==> config.mk <==
export PLATFORM = asap7
export DESIGN_NAME = traffic_signal_monitor
export DESIGN_NICKNAME = d
export VERILOG_FILES = /design/src/rtl/traffic_signal_monitor.sv
export SDC_FILE = /design/constraint.sdc
export NUM_CORES = 1
export LEC_CHECK = 0
export BUFFER_PORTS_ARGS = -buffer_cell BUFx2_ASAP7_75t_R
export CAP_MARGIN = 20
export CORE_MARGIN = 2
export CORE_UTILIZATION = 32
export CORNER = TC
export DETAILED_ROUTE_END_ITERATION = 16
export GPL_TIMING_DRIVEN = 0
export HOLD_SLACK_MARGIN = 5.0
export PLACE_DENSITY_LB_ADDON = 0.05
export SLEW_MARGIN = 10
export SYNTH_ARGS = -nofsm -noshare
export SYNTH_HDL_FRONTEND = slang
export SYNTH_SLANG_ARGS = --single-unit
==> constraint.sdc <==
# times in ps, capacitances in fF
create_clock -name clk -period 340 [get_ports clk]
set_input_delay 68 -clock clk [delete_from_list [all_inputs] [get_ports clk]]
set_output_delay 68 -clock clk [all_outputs]
set_load 1 [all_outputs]
==> src/rtl/traffic_signal_monitor.sv <==
// Safety monitor between the traffic light controller and the physical lamps.
// Forwards lamp requests one cycle late; on the first violation it latches a code and flashes red.
module traffic_signal_monitor #(
    parameter int unsigned MIN_GREEN  = 3,
    parameter int unsigned MIN_YELLOW = 2,
    parameter int unsigned FLASH_HALF = 4,
    parameter int unsigned CNT_W      = 8
) (
    input  logic             clk,
    input  logic             reset,
    input  logic             NS_green,
    input  logic             NS_yellow,
    input  logic             NS_red,
    input  logic             EW_green,
    input  logic             EW_yellow,
    input  logic             EW_red,
    output logic             NS_green_out,
    output logic             NS_yellow_out,
    output logic             NS_red_out,
    output logic             EW_green_out,
    output logic             EW_yellow_out,
    output logic             EW_red_out,
    output logic             fault,
    output logic [2:0]       fault_code,
    output logic [CNT_W-1:0] phase_count
);

    typedef enum logic [1:0] {StInit, StMonitor, StFault} state_e;
    typedef enum logic [1:0] {LampNone, LampGreen, LampYellow, LampRed} lamp_e;

    localparam int unsigned FlashW = (FLASH_HALF > 1) ? $clog2(FLASH_HALF) : 1;
    localparam logic [FlashW-1:0] FlashLast = FlashW'(FLASH_HALF - 1);
    localparam logic [7:0] DurMax    = 8'hFF;
    localparam logic [7:0] MinGreen  = 8'(MIN_GREEN);
    localparam logic [7:0] MinYellow = 8'(MIN_YELLOW);

    function automatic lamp_e encode_lamp(input logic g, input logic y, input logic r);
        if (g) begin
            return LampGreen;
        end else if (y) begin
            return LampYellow;
        end else if (r) begin
            return LampRed;
        end
        return LampNone;
    endfunction

    function automatic logic legal_step(input lamp_e from, input lamp_e to);
        return ((from == LampGreen)  && (to == LampYellow)) ||
               ((from == LampYellow) && (to == LampRed))    ||
               ((from == LampRed)    && (to == LampGreen));
    endfunction

    state_e            state_q, state_d;
    lamp_e             ns_prev_q, ns_prev_d, ew_prev_q, ew_prev_d;
    logic [7:0]        ns_dur_q, ns_dur_d, ew_dur_q, ew_dur_d;
    logic              ns_exempt_q, ns_exempt_d, ew_exempt_q, ew_exempt_d;
    logic              fault_q, fault_d;
    logic [2:0]        code_q, code_d;
    logic [CNT_W-1:0]  phase_q, phase_d;
    logic              red_on_q, red_on_d;
    logic [FlashW-1:0] flash_cnt_q, flash_cnt_d;
    logic [2:0]        ns_out_q, ns_out_d, ew_out_q, ew_out_d;

    lamp_e      ns_lamp, ew_lamp;
    logic       ns_one, ew_one, ns_chg, ew_chg;
    logic       viol1, viol2, viol3, viol4, viol5;
    logic [2:0] viol_code;
    logic       violation;

    // Exactly-one-hot: odd parity but not all three lit.
    assign ns_one  = (NS_green ^ NS_yellow ^ NS_red) & ~(NS_green & NS_yellow & NS_red);
    assign ew_one  = (EW_green ^ EW_yellow ^ EW_red) & ~(EW_green & EW_yellow & EW_red);
    assign ns_lamp = encode_lamp(NS_green, NS_yellow, NS_red);
    assign ew_lamp = encode_lamp(EW_green, EW_yellow, EW_red);
    assign ns_chg  = (ns_lamp != ns_prev_q);
    assign ew_chg  = (ew_lamp != ew_prev_q);

    assign viol1 = ~ns_one | ~ew_one;
    assign viol2 = ~NS_red & ~EW_red;
    assign viol3 = (ns_chg && !legal_step(ns_prev_q, ns_lamp)) ||
                   (ew_chg && !legal_step(ew_prev_q, ew_lamp));
    assign viol4 = (ns_chg && (ns_prev_q == LampGreen) && !ns_exempt_q && (ns_dur_q < MinGreen)) ||
                   (ew_chg && (ew_prev_q == LampGreen) && !ew_exempt_q && (ew_dur_q < MinGreen));
    assign viol5 = (ns_chg && (ns_prev_q == LampYellow) && !ns_exempt_q &&
                    (ns_dur_q < MinYellow)) ||
                   (ew_chg && (ew_prev_q == LampYellow) && !ew_exempt_q &&
                    (ew_dur_q < MinYellow));

    // Lowest-numbered violation wins; only checks 1 and 2 apply on the first edge.
    always_comb begin
        viol_code = 3'd0;
        if (state_q == StInit) begin
            if (viol1) begin
                viol_code = 3'd1;
            end else if (viol2) begin
                viol_code = 3'd2;
            end
        end else if (state_q == StMonitor) begin
            if (viol1) begin
                viol_code = 3'd1;
            end else if (viol2) begin
                viol_code = 3'd2;
            end else if (viol3) begin
                viol_code = 3'd3;
            end else if (viol4) begin
                viol_code = 3'd4;
            end else if (viol5) begin
                viol_code = 3'd5;
            end
        end
    end

    assign violation = (viol_code != 3'd0);

    always_ff @(posedge clk or negedge reset) begin
        if (!reset) begin
            state_q <= StInit;
        end else begin
            state_q <= state_d;
        end
    end

    always_comb begin
        state_d = state_q;
        unique case (state_q)
            StInit:    state_d = violation ? StFault : StMonitor;
            StMonitor: state_d = violation ? StFault : StMonitor;
            StFault:   state_d = StFault;
            default:   state_d = StFault;
        endcase
    end

    always_comb begin
        ns_prev_d   = ns_prev_q;
        ew_prev_d   = ew_prev_q;
        ns_dur_d    = ns_dur_q;
        ew_dur_d    = ew_dur_q;
        ns_exempt_d = ns_exempt_q;
        ew_exempt_d = ew_exempt_q;
        fault_d     = fault_q;
        code_d      = code_q;
        phase_d     = phase_q;
        red_on_d    = red_on_q;
        flash_cnt_d = flash_cnt_q;
        ns_out_d    = ns_out_q;
        ew_out_d    = ew_out_q;

        if (state_q == StFault) begin
            if (flash_cnt_q == FlashLast) begin
                flash_cnt_d = '0;
                red_on_d    = ~red_on_q;
            end else begin
                flash_cnt_d = flash_cnt_q + FlashW'(1);
            end
            ns_out_d = {2'b00, red_on_d};
            ew_out_d = {2'b00, red_on_d};
        end else if (violation) begin
            fault_d     = 1'b1;
            code_d      = viol_code;
            red_on_d    = 1'b1;
            flash_cnt_d = '0;
            ns_out_d    = 3'b001;
            ew_out_d    = 3'b001;
        end else begin
            ns_out_d = {NS_green, NS_yellow, NS_red};
            ew_out_d = {EW_green, EW_yellow, EW_red};
            if (state_q == StInit) begin
                ns_prev_d   = ns_lamp;
                ew_prev_d   = ew_lamp;
                ns_dur_d    = 8'd1;
                ew_dur_d    = 8'd1;
                ns_exempt_d = 1'b1;
                ew_exempt_d = 1'b1;
            end else begin
                if (ns_chg) begin
                    ns_prev_d   = ns_lamp;
                    ns_dur_d    = 8'd1;
                    ns_exempt_d = 1'b0;
                end else if (ns_dur_q != DurMax) begin
                    ns_dur_d = ns_dur_q + 8'd1;
                end
                if (ew_chg) begin
                    ew_prev_d   = ew_lamp;
                    ew_dur_d    = 8'd1;
                    ew_exempt_d = 1'b0;
                end else if (ew_dur_q != DurMax) begin
                    ew_dur_d = ew_dur_q + 8'd1;
                end
                if ((ns_prev_q == LampRed) && (ns_lamp == LampGreen)) begin
                    phase_d = phase_q + CNT_W'(1);
                end
            end
        end
    end

    always_ff @(posedge clk or negedge reset) begin
        if (!reset) begin
            ns_prev_q   <= LampNone;
            ew_prev_q   <= LampNone;
            ns_dur_q    <= 8'd0;
            ew_dur_q    <= 8'd0;
            ns_exempt_q <= 1'b0;
            ew_exempt_q <= 1'b0;
            fault_q     <= 1'b0;
            code_q      <= 3'd0;
            phase_q     <= '0;
            red_on_q    <= 1'b1;
            flash_cnt_q <= '0;
            ns_out_q    <= 3'b001;
            ew_out_q    <= 3'b001;
        end else begin
            ns_prev_q   <= ns_prev_d;
            ew_prev_q   <= ew_prev_d;
            ns_dur_q    <= ns_dur_d;
            ew_dur_q    <= ew_dur_d;
            ns_exempt_q <= ns_exempt_d;
            ew_exempt_q <= ew_exempt_d;
            fault_q     <= fault_d;
            code_q      <= code_d;
            phase_q     <= phase_d;
            red_on_q    <= red_on_d;
            flash_cnt_q <= flash_cnt_d;
            ns_out_q    <= ns_out_d;
            ew_out_q    <= ew_out_d;
        end
    end

    assign {NS_green_out, NS_yellow_out, NS_red_out} = ns_out_q;
    assign {EW_green_out, EW_yellow_out, EW_red_out} = ew_out_q;
    assign fault       = fault_q;
    assign fault_code  = code_q;
    assign phase_count = phase_q;

endmodule
======== Word level (Yosys, flattened, before mapping) ========
Index checks and enable logic that the tools add are counted.
word-level totals
  bits in registers ....................... 45
  bits in latches ......................... 0
  bits in writable memories ............... 0
  bits in read-only memories .............. 0
  input bits .............................. 8
  output and inout bits ................... 18
  memories ................................ 0
cells by class
  add/sub/neg operators ................... 4
  multipliers ............................. 0
  divide/modulo/power cells ............... 0
  order comparisons ....................... 4
  eq/ne operators ......................... 19
  shift-type cells ........................ 0
  muxes and demuxes ....................... 49
  bitwise gates (word level) .............. 22
  reductions and logical operators ........ 45
operators by type and width
  cell                                                                    count
  8-bit 2-to-1 mux                                                        6
  2-bit 2-to-1 mux                                                        19
  3-bit 2-to-1 mux                                                        11
  8-bit by 2-bit < comparator with 1-bit output (second input constant)   4
  8-bit by 1-bit adder with 8-bit output (second input constant)          3
  2-bit equality test (second input constant)                             10
  1-bit logical AND                                                       20
  8-bit inequality test (second input constant)                           2
  1-bit 2-to-1 mux                                                        13
  3-bit AND reduction                                                     4
  2-bit by 1-bit equality test with 1-bit output (second input constant)  5
  1-bit NOT                                                               10
  3-bit nonzero test                                                      3
  1-bit bitwise AND                                                       7
  1-bit logical OR                                                        7
  2-bit nonzero test                                                      3
  1-bit logical NOT                                                       4
  2-bit inequality test                                                   2
  4-bit AND reduction                                                     1
  1-bit bitwise XOR                                                       4
  2-bit by 1-bit adder with 2-bit output (second input constant)          1
  2-bit logical NOT                                                       1
  2-bit AND reduction                                                     1
  2-bit OR reduction                                                      1
  1-bit OR                                                                1

======== Depth between registers and ports, before layout ========
Gate-level depths: netlist (run 1).
  depth after elaboration ................. 19
  mapped depth ............................ 10
  gate-level depth less buffers ........... 9

======== Worst setup path after synthesis (run 1) ========
OpenSTA, ideal clock, no wires.
  path kind ............................... input to register
  start point ............................. input NS_red
  end point ............................... register ew_prev_q[0]
  arrival ................................. 340.5 ps
  required time ........................... 321.1 ps
  path slack .............................. -19.4 ps
  cell stages on the path ................. 10
  cells stage by stage .................... BUFx4f > AO22x1 > AO21x1 > OR4x1 > INVx2 > AND2x2 > AO21x2 > BUFx3 > AND4x1 > OA21x2
between the ends
  longest elaborated chain between the ends .. 19
  elaborated cells on any way between the ends .. 44
ends and longest elaborated chain
  item                                                   RTL line    RTL
  from (decl)                                            13          input logic NS_red,
  1-bit 2-to-1 mux                                       42          end else if (r) begin
  1-bit 2-to-1 mux                                       40          end else if (y) begin
  1-bit 2-to-1 mux                                       38          if (g) begin
  2-bit 2-to-1 mux                                       45          return LampNone;
  2-bit inequality test, or another cell as far along    76          assign ns_chg = (ns_lamp != ns_prev_q);
  1-bit logical AND, on equally long branches            85, 49, 50
  1-bit logical AND or 1-bit logical OR (tied branches)  85, 49
  1-bit logical AND or 1-bit logical OR (tied branches)  85, 50
  (+3 left out)                                          n/a
  3-bit 2-to-1 mux                                       104         end else if (viol3) begin
  3-bit 2-to-1 mux                                       102         end else if (viol2) begin
  3-bit 2-to-1 mux                                       100         if (viol1) begin
  3-bit 2-to-1 mux                                       99          end else if (state_q == StMonitor) begin
  3-bit 2-to-1 mux *                                     93          if (state_q == StInit) begin
  3-bit nonzero test *                                   114         assign violation = (viol_code != 3'd0);
  1-bit NOT (no line) *                                  n/a
  3-bit AND reduction (no line) *                        n/a
  to (signal assigned)                                   200         ew_prev_q <= LampNone;
  to (signal assigned)                                   214         ew_prev_q <= ew_prev_d;
  to (decl)                                              55          lamp_e ns_prev_q, ns_prev_d, ew_prev_q, ew_prev_d;
Mark *: on every way between the ends. The rest lies on a longest branch, timed or not.
A chain may end at the register's enable or synchronous reset.

======== Worst setup path in the final report (run 1) ========
  start point ............................. register ew_prev_q[0]
  end point ............................... register ns_dur_q[6]
between the ends
  longest elaborated chain between the ends .. 15
  elaborated cells on any way between the ends .. 30
ends and longest elaborated chain
  item                                                   RTL line    RTL
  2-bit inequality test, or another cell as far along    77          assign ew_chg = (ew_lamp != ew_prev_q);
  1-bit logical AND, on equally long branches            87, 49, 50
  1-bit logical AND or 1-bit logical OR (tied branches)  87, 49
  1-bit logical AND or 1-bit logical OR (tied branches)  87, 50
  1-bit logical OR or 1-bit logical NOT (tied branches)  86, 82
  3-bit 2-to-1 mux or 1-bit logical AND (tied branches)  108, 82
  3-bit 2-to-1 mux or 1-bit logical OR (tied branches)   106, 81
  3-bit 2-to-1 mux *                                     104
  3-bit 2-to-1 mux *                                     102
  3-bit 2-to-1 mux *                                     100
  3-bit 2-to-1 mux *                                     99
  3-bit 2-to-1 mux *                                     93
  3-bit nonzero test *                                   114
  1-bit NOT (no line) *                                  n/a
  3-bit AND reduction (no line) *                        n/a
  to (signal assigned)                                   215         ns_dur_q <= ns_dur_d;
  to (decl)                                              56          logic [7:0] ns_dur_q, ns_dur_d, ew_dur_q, ew_dur_d;
Marked as above.

==> flow_summary.json, run 1 <==
{
  "cp-end-kind": "register",
  "ant_nets": 0,
  "ys_ff_latch": 45,
  "holdBufCountCts": 0,
  "drt-pass1-iter-count": 3,
  "drt_wl_total_um": 1030,
  "netlist_area_um2": 42.9,
  "holdPathStages": 2,
  "yosys.area.top_type": "DFFASRHQNx1",
  "cts_max_level": 2,
  "cp_max_fo": 6,
  "drive_gt1_frac": 0.335,
  "cts_inserted_buffers": 5,
  "critPathLaunchType": "register",
  "vias": 3401,
  "groute.usage.overall": 0.0523,
  "period_needed_ps": 364,
  "setup_slack_ps": -24.3,
  "clk_pin_slew_ps": 28,
  "dr_wl_m3_um": 491,
  "peakVddDrop_v": 0.00181,
  "port_buffers": 20,
  "pin_count": 26,
  "clk_latency_ps": 60,
  "slew_viol_final": 0,
  "grt_pass1_wl_um": 1630,
  "setup-tns-final_ps": -555,
  "worstHoldPathType": "primary input to register",
  "clockBufferDepth": 2,
  "final_net_count": 437,
  "tritoncts": "done",
  "status": "finished with violations",
  "synth_cells": 323,
  "synthTopCellsByArea": "DFFASRHQNx1 (40%), INVx1 (5.3%), OR4x1 (4.8%)",
  "grt_overflow": 0,
  "clock_tree.root_cell": "BUFx4",
  "nFillCells": 669,
  "synthToLayoutAreaGrowth_pct": 26.6,
  "slew_headroom": 0.331,
  "rsz0062_at_grt": "true",
  "max_clock_freq_mhz": 2740,
  "synth_top_area_frac": 0.398,
  "critPathArrivalTime_ps": 420,
  "skew_ps": 3.83,
  "die-width_um": 15.6,
  "grt_max_degree": 46,
  "r2r_cells": 9,
  "initial_core_util": 0.329,
  "wl_per_cell_um": 2.00,
  "crit_required_ps": 395,
  "powerDensity_nw_per_um2": 4090,
  "grt_pass1_vias": 3109,
  "ys.flop_type": "DFFASRHQNx1",
  "yosys_warnings": 1,
  "diodes": 0,
  "num_rows": 42,
  "fp.dieArea_um2": 243,
  "critPathKind": "register to register",
  "drtIter0Drc": 64,
  "async_flop_share": 1.00,
  "clock-sinks": 45,
  "setup_violations": 41,
  "wl_m2_um": 462,
  "post_drt_via_cell_ratio": 6.62,
  "hold_violations": 0,
  "m4_length_um": 55,
  "yosysUniqueCellTypes": 37,
  "syn-mean-instance-area_um2": 0.133,
  "p_leak_nw": 52.2,
  "dpl.hpwl_um": 722,
  "gp_congestion": 0.531,
  "fp.dieH_um": 15.6,
  "maxCapViolCount": 0,
  "core-area_um2": 130,
  "dp.cells": 471,
  "violations": "negative setup slack",
  "yosysSeqAreaShare": 0.398,
  "tightest_slew_ps": 214,
  "drc": 0,
  "period_share": 1.07,
  "fin_cells": 514
}
## cell type report
type | instances | area [um^2] | share of cell area
multi-input cells | 205 | 22.3 | 0.411
clock inverters | 2 | 0.160 | 0.00295
repair buffers | 55 | 5.13 | 0.0945
clock buffers | 6 | 0.685 | 0.0126
plain buffers | 18 | 2.06 | 0.0379
inverters | 54 | 2.45 | 0.0451
flip-flops and latches | 45 | 17.1 | 0.314
well taps | 84 | 2.45 | 0.0451
tie cells | 45 | 1.97 | 0.0363
## through the flow
step | power [mW] | worst slack (ps) | hold slack, ps | utilization | cell area [um^2]
final | 0.222 | -24.3 | 25.3 | 0.416 | 54.3
after detailed placement | 0.131 | -52.5 | 58.2 | 0.374 | 48.8
after CTS | 0.227 | -25.3 | 23.2 | 0.405 | 52.9
after floorplan | 0.125 | -12.0 | 41.3 | - | 44.9
after global routing | 0.233 | -33.8 | 19.7 | 0.416 | 54.3
after global placement | 0.131 | -53.9 | 57.5 | 0.374 | 48.8
## report_power, final
| group | leakage, nW | total [mW] | internal, mW | switching (mW) |
|---|---|---|---|---|
| Clock | 1.01 | 0.0939 | 0.0392 | 0.0547 |
| Sequential | 7.28 | 0.102 | 0.101 | 0.000715 |
| Combinational | 43.9 | 0.0263 | 0.00883 | 0.0174 |
| Total | 52.2 | 0.222 | 0.149 | 0.0728 |
## worst paths after layout
kind	end	slack, ps	from
max	ns_dur_q[6]	-24	ew_prev_q[0]
min	ew_out_q[1]	25	EW_yellow
max reg2reg	ns_dur_q[6]	-24	ew_prev_q[0]
min reg2reg	fault_code[0]	56	fault_code[0]
max in group asynchronous	red_on_q	208	reset
min in group asynchronous	phase_count[2]	43	reset
## logic make-up after synthesis
kind of cell           Yosys count  synth area share
AND/OR/NAND/NOR                121             0.264
other                            1           0.00102
AO/OA/AOI/OAI                   76             0.210
XOR/XNOR                         8            0.0299
flip-flops                      45             0.398
buffers and inverters           72            0.0969
## synth_stat cells, drive strengths merged, types with 7 or more instances
cell type	instances
INV	54
BUF	18
AO32	7
NOR2	10
AO21	19
NAND2	12
AO22	7
OR3	23
OA21	12
OR2	9
DFFASRHQN	45
AND4	16
XNOR2	8
OR4	20
AND2	11
AND3	15
## layout by cell type, fill, tap and decap left out, types with 6 or more instances in the layout
| cell | n |
|---|---|
| AND2x2 | 6 |
| AND3x1 | 12 |
| AND4x1 | 14 |
| AO21x1 | 17 |
| AO32x1 | 7 |
| BUFx2 | 25 |
| BUFx3 | 27 |
| BUFx6f | 19 |
| DFFASRHQNx1 | 45 |
| INVx1 | 50 |
| NAND2x1 | 12 |
| NOR2x1 | 9 |
| OA21x2 | 12 |
| OAI21x1 | 6 |
| OAI22x1 | 6 |
| OR2x2 | 9 |
| OR3x1 | 23 |
| OR4x1 | 20 |
| TIEHIx1 | 45 |
| XNOR2x2 | 8 |
## worst max-delay path: stages (launching register included)
cell	delay (ps)
DFFASRHQNx1	72
OR2x2	31
OR3x1	26
OA211x2	37
AOI22x1	25
OAI22x1	25
AND2x2	31
BUFx6f	20
OR4x1	44
AO222x2	45
## per-layer routing
metal | share of wire | GRT usage | up-vias
M7 | 0 | 0 | -
M6 | 0 | 0 | 0
M5 | 0.018 | 0.0146 | 0
M4 | 0.054 | 0.0120 | 14
M3 | 0.48 | 0.101 | 129
M2 | 0.45 | 0.126 | 1949
M1 | - | - | 1309
## state kept, by name, summed over array words and instances, names as in the netlist
name,count
ew_dur_q,8
ns_dur_q,8
phase_count,8
ew_out_q,3
fault_code,3
ns_out_q,3
ew_prev_q,2
flash_cnt_q,2
ns_prev_q,2
state_q,2
ew_exempt_q,1
fault,1
ns_exempt_q,1
red_on_q,1
## timing repair
action	in CTS	in global routing
setup buffers	23	10
cloned	2	0
resized for setup	25	10
setup endpoints to repair	39	43
pin swaps	22	22
Note: power is estimated with default switching activity, not from simulation.
==> run 2, diff against run 1 <==
--- a/config.mk
+++ b/config.mk
@@ -8,12 +8,12 @@
 export BUFFER_PORTS_ARGS = -buffer_cell BUFx2_ASAP7_75t_R
 export CAP_MARGIN = 20
 export CORE_MARGIN = 2
-export CORE_UTILIZATION = 32
+export CORE_UTILIZATION = 45
 export CORNER = TC
 export DETAILED_ROUTE_END_ITERATION = 16
 export GPL_TIMING_DRIVEN = 0
 export HOLD_SLACK_MARGIN = 5.0
-export PLACE_DENSITY_LB_ADDON = 0.05
+export PLACE_DENSITY = 0.73
 export SLEW_MARGIN = 10
 export SYNTH_ARGS = -nofsm -noshare
 export SYNTH_HDL_FRONTEND = slang
==> run 2 against run 1 <==
  * The flow still finishes with violations (negative setup slack)
  * Clock-buffer cell count grew 1
  * Sequential share of layout area is 0.98 points higher
  * Global-route usage up 0.41 points
  * Non-clock buffer count fell by 3
  * Sequential cell count did not move
  * Total power is 8.1% lower
  * Core utilization increased by 16 points
  * Final cell count fell by 3.5%
  * Die area shrank 22%
  * Hold slack gained 1.2 ps
  * Sequential power about the same
  * Largest cell class unchanged
  * Highest routed layer unchanged
==> flow_summary.json, run 2 (synthesized netlist as in run 1, its figures left out) <==
{
  "hold_violations": 0,
  "grt_pass1_wl_um": 1450,
  "grt_busiest_layer": "M2",
  "setup_violations": 39,
  "cp_cell_sequence": "OR2x2 -> OR3x1 -> OA211x2 -> AOI22x1 -> OAI22x1 -> AND2x2 -> BUFx6f -> BUFx3 -> OR4x1 -> AO32x1",
  "grt_pass1_vias": 3034,
  "r2r-start": "ew_prev_q[0]",
  "groute.usage.overall": 0.0564,
  "pin_count": 26,
  "drt-pass1-iter-count": 4,
  "peakVddDrop_v": 0.00219,
  "critPathKind": "register to register",
  "final_cell_area_um2": 52.6,
  "fin_cells": 496,
  "grt.m4_usage": 0.0133,
  "grt_overflow": 0,
  "worstHoldPathType": "primary input to register",
  "reg2reg_to": "ew_dur_q[2]",
  "tritoncts": "done",
  "drc": 0,
  "clockBufferDepth": 2,
  "slew_headroom": 0.372,
  "diodes": 0,
  "drive_gt1_frac": 0.329,
  "use_m2": 0.138,
  "holdPathEnd": "ew_out_q[1]",
  "placed_area_um2": 48.4,
  "critPathLaunchType": "register",
  "hold_start": "EW_yellow",
  "fp.dieH_um": 13.8,
  "crit_buf_inv": 2,
  "clock_tree.root_cell": "BUFx2",
  "maxCapViolCount": 0,
  "ant_nets": 0,
  "powerDensity_nw_per_um2": 3880,
  "gp_congestion": 0.586,
  "dpl.hpwl_um": 644,
  "die-width_um": 13.8,
  "layout_common_cells": "INVx1 (51), DFFASRHQNx1 (45), TIEHIx1 (45), BUFx3 (32), BUFx2 (31)",
  "dp.cells": 457,
  "drtIter0Drc": 115,
  "initial_core_util": 0.470,
  "holdPathStages": 2,
  "clk_pin_slew_ps": 40,
  "r2r_cells": 10,
  "violations": "negative setup slack",
  "final_net_count": 434,
  "post_drt_via_cell_ratio": 6.95,
  "wl_per_cell_um": 1.87,
  "fp.dieArea_um2": 189,
  "rsz0062_at_grt": "true",
  "cp-end-kind": "register",
  "num_rows": 35,
  "tightest_slew_ps": 201,
  "critPathArrivalTime_ps": 415,
  "slew_viol_final": 0,
  "max_clock_freq_mhz": 2750,
  "place_ws_ps": -49.9,
  "core-area_um2": 91.3,
  "cts_inserted_buffers": 5,
  "vias": 3447,
  "cp_top_family": "simple AND/OR/NAND/NOR gates",
  "status": "finished with violations",
  "r2r_slack_ps": -23,
  "drt_wl_total_um": 926,
  "final_util": 0.576,
  "period_needed_ps": 363,
  "clk_latency_ps": 56,
  "port_buffers": 20,
  "cts_max_level": 2,
  "crit_slowest_cell": "DFFASRHQNx1",
  "holdBufCountCts": 0,
  "layout_commonest_cell": "INVx1",
  "crit_required_ps": 392,
  "hold_slack_ps": 26.4,
  "p_leak_nw": 48.9,
  "period_share": 1.07,
  "use_m3": 0.113,
  "setup_slack_ps": -23.3,
  "skew_ps": 5.89,
  "clock-sinks": 45,
  "synthToLayoutAreaGrowth_pct": 22.7,
  "cp_max_fo": 6,
  "max_stage_delay_ps": 78,
  "grt_max_degree": 46
}
## run 2: cell types whose count changed in the layout (fill, tap and decap cells not counted), sizes merged
cell	before	now
BUF	79	77
INV	56	54
## run 2: metal layers
layer	wire length (um)	vias to the layer above
M5	9	0
M3	451	221
M2	381	1899
M1	-	1302
M7	0	-
M4	84	25
M6	0	0
## run 2: worst max path at each step
stage / slack, ps / startpoint / endpoint / depth (start not counted)
CTS: -24 / ew_prev_q[0] / ns_dur_q[6] / 9
detailed placement: -50 / NS_green / ew_prev_q[0] / 10
global placement: -47 / NS_green / ew_prev_q[0] / 10
global route: -29 / ew_prev_q[0] / ns_dur_q[6] / 9
floorplan: -12 / ew_prev_q[1] / ns_prev_q[0] / 9
finish: -23 / ew_prev_q[0] / ew_dur_q[2] / 10
## run 2: what timing repair did
action / CTS / global route
setup endpoints to repair: 39 / 40
cloned: 1 / 1
setup buffers: 23 / 8
gates resized for setup: 13 / 9
pin swaps: 18 / 22
## run 2: where the power goes
group	leakage, nW	internal [mW]	switching [mW]
Sequential	7.28	0.101	0.000461
Combinational	40.9	0.00937	0.0178
Clock	0.648	0.0277	0.0480
Total	48.9	0.138	0.0663
## run 2: layout make-up
class                      count  area, um^2
buffer                        17        1.85
multi-input combinational    205        22.1
sequential                    45        17.1
fill                         477        38.7
clock buffer                   7       0.612
timing repair buffer          53        4.64
tap                           70        2.04
tie                           45        1.97
inverter                      54        2.41
## run 2: per-stage QoR
step / TNS (ps) / total power, mW
after floorplan: -60.1 / 0.125
after global placement: -1021 / 0.131
after detailed placement: -1124 / 0.131
after CTS: -483 / 0.205
after global routing: -788 / 0.212
final: -554 / 0.204
==> run 3, diff against run 2 <==
==> constraint.sdc (replaced) <==
# times in ps, capacitances in fF
create_clock -name clk -period 340 [get_ports clk]
set_input_delay 17 -clock clk [delete_from_list [all_inputs] [get_ports clk]]
set_output_delay 17 -clock clk [all_outputs]
set_load 1 [all_outputs]
==> run 3 against run 2 <==
  * The run still ends with negative setup slack unresolved
  * Largest power group unchanged
  * Via count is 4.7% higher
  * Core utilization is 3.5 points higher
  * Sequential power about the same
  * Largest cell class unchanged
==> flow_summary.json, run 3 (synthesized netlist as in run 1, its figures left out) <==
{
  "status": "finished with violations",
  "violations": "negative setup slack",
  "grt_pass1_vias": 3174,
  "hold_violations": 0,
  "r2r-start": "ew_prev_q[0]",
  "core-area_um2": 91.3,
  "clock_tree.root_cell": "BUFx2",
  "tightest_slew_ps": 202,
  "gp_congestion": 0.594,
  "layout_common_cells": "INVx1 (51), DFFASRHQNx1 (45), TIEHIx1 (45), BUFx2 (42), BUFx3 (36)",
  "cp-end-kind": "register",
  "p_leak_nw": 55.1,
  "maxCapViolCount": 0,
  "worstHoldPathType": "primary input to register",
  "max_clock_freq_mhz": 2730,
  "port_buffers": 20,
  "critPathArrivalTime_ps": 412,
  "cts_max_level": 2,
  "hold_start": "EW_yellow",
  "fp.dieArea_um2": 189,
  "place_ws_ps": -41.7,
  "fin_cells": 522,
  "cp_max_fo": 7,
  "tritoncts": "done",
  "drt-pass1-iter-count": 3,
  "crit_required_ps": 385,
  "crit_start": "ew_prev_q[0]",
  "groute.usage.overall": 0.0607,
  "dr_wl_m3_um": 485,
  "die-width_um": 13.8,
  "intPower_uw": 159,
  "setup_violations": 40,
  "initial_core_util": 0.470,
  "drtIter0Drc": 115,
  "setup_slack_ps": -27.0,
  "hold_slack_ps": 8.31,
  "drive_gt1_frac": 0.369,
  "clock-sinks": 45,
  "post_drt_via_cell_ratio": 6.92,
  "final_util": 0.611,
  "period_share": 1.08,
  "critPathKind": "register to register",
  "dp.cells": 457,
  "holdPathStages": 4,
  "synthToLayoutAreaGrowth_pct": 30.2,
  "diodes": 0,
  "slew_viol_final": 0,
  "drt_wl_total_um": 971,
  "skew_ps": 5.85,
  "clk_latency_ps": 57,
  "cts_inserted_buffers": 5,
  "nFillCells": 486,
  "peakVddDrop_v": 0.00225,
  "drc": 0,
  "rsz0062_at_grt": "true",
  "share_comb_of_total_power": 0.132,
  "ant_nets": 0,
  "wl_m2_um": 384,
  "pin_count": 26,
  "power_frac_seq": 0.443,
  "p_clk_frac": 0.425,
  "period_needed_ps": 367,
  "powerDensity_nw_per_um2": 4090,
  "clk_pin_slew_ps": 41,
  "critPathLaunchType": "register",
  "final_cell_area_um2": 55.8,
  "p_sw_uw": 69.6,
  "layout_commonest_cell": "INVx1",
  "clockBufferDepth": 2,
  "m4_length_um": 92,
  "placed_area_um2": 48.4,
  "final_net_count": 459,
  "fp.dieH_um": 13.8,
  "wl_per_cell_um": 1.86,
  "vias": 3610,
  "swShare": 0.304,
  "grt_max_degree": 46,
  "dpl.hpwl_um": 647,
  "grt_overflow": 0,
  "slew_headroom": 0.368,
  "grt_pass1_wl_um": 1560,
  "num_rows": 35,
  "r2r_cells": 9
}
run 3: timing repair:
item | CTS | global route
endpoints found under the setup margin | 39 | 41
hold endpoints to repair | 48 | 1
pin swaps | 25 | 27
hold buffers | 11 | 1
setup buffers | 28 | 17
gates resized for setup | 22 | 17
gates cloned | 2 | 0
run 3: area by class of cell:
type / count / area [um^2] / area share
plain buffers: 16 / 1.82 / 0.0326
clock buffers: 8 / 0.919 / 0.0164
inverters: 54 / 2.41 / 0.0431
multi-input cells: 205 / 22.4 / 0.402
flip-flops and latches: 45 / 17.1 / 0.305
well taps: 70 / 2.04 / 0.0366
tie cells: 45 / 1.97 / 0.0352
repair buffers: 79 / 7.20 / 0.129
run 3: power groups by stage:
stage                     sequential [mW]  clock [mW]  combinational (mW)
after floorplan                     0.105           0              0.0198
after global placement              0.105           0              0.0254
after detailed placement            0.105           0              0.0257
after CTS                           0.101      0.0986              0.0293
after global routing                0.101       0.103              0.0321
final                               0.101      0.0971              0.0303
run 3: final timing paths:
kind                                  endpoint  slack, ps
worst max-delay path            phase_count[7]        -27
worst min-delay path               ew_out_q[1]          8
worst max register to register  phase_count[7]        -27
worst min register to register     ew_exempt_q         55
max in group asynchronous             red_on_q        251
min in group asynchronous          ew_out_q[1]          9
run 3: routing by layer:
metal  track usage  vias up  part of all wire
M7               0        -                 0
M6               0        0                 0
M5         0.00944        0            0.0093
M4          0.0127       12             0.095
M3           0.124      246              0.50
M2           0.148     1999              0.40
M1               -     1353                 -
run 3: metrics by stage:
stage,setup TNS [ps],total power [mW]
2_1_floorplan,-69.6,0.125
3_3_place_gp,-719,0.131
3_5_place_dp,-779,0.131
4_1_cts,-573,0.229
5_1_grt,-926,0.236
6_report,-681,0.229
run 3: critical path, cell delays in order, from the launching register on:
cell,delay (ps)
DFFASRHQNx1,80
OR2x2,32
BUFx3,19
OA31x2,25
AO32x1,40
AO211x2,26
AND4x1,20
AO21x2,36
OR5x1,47
XNOR2x2,31
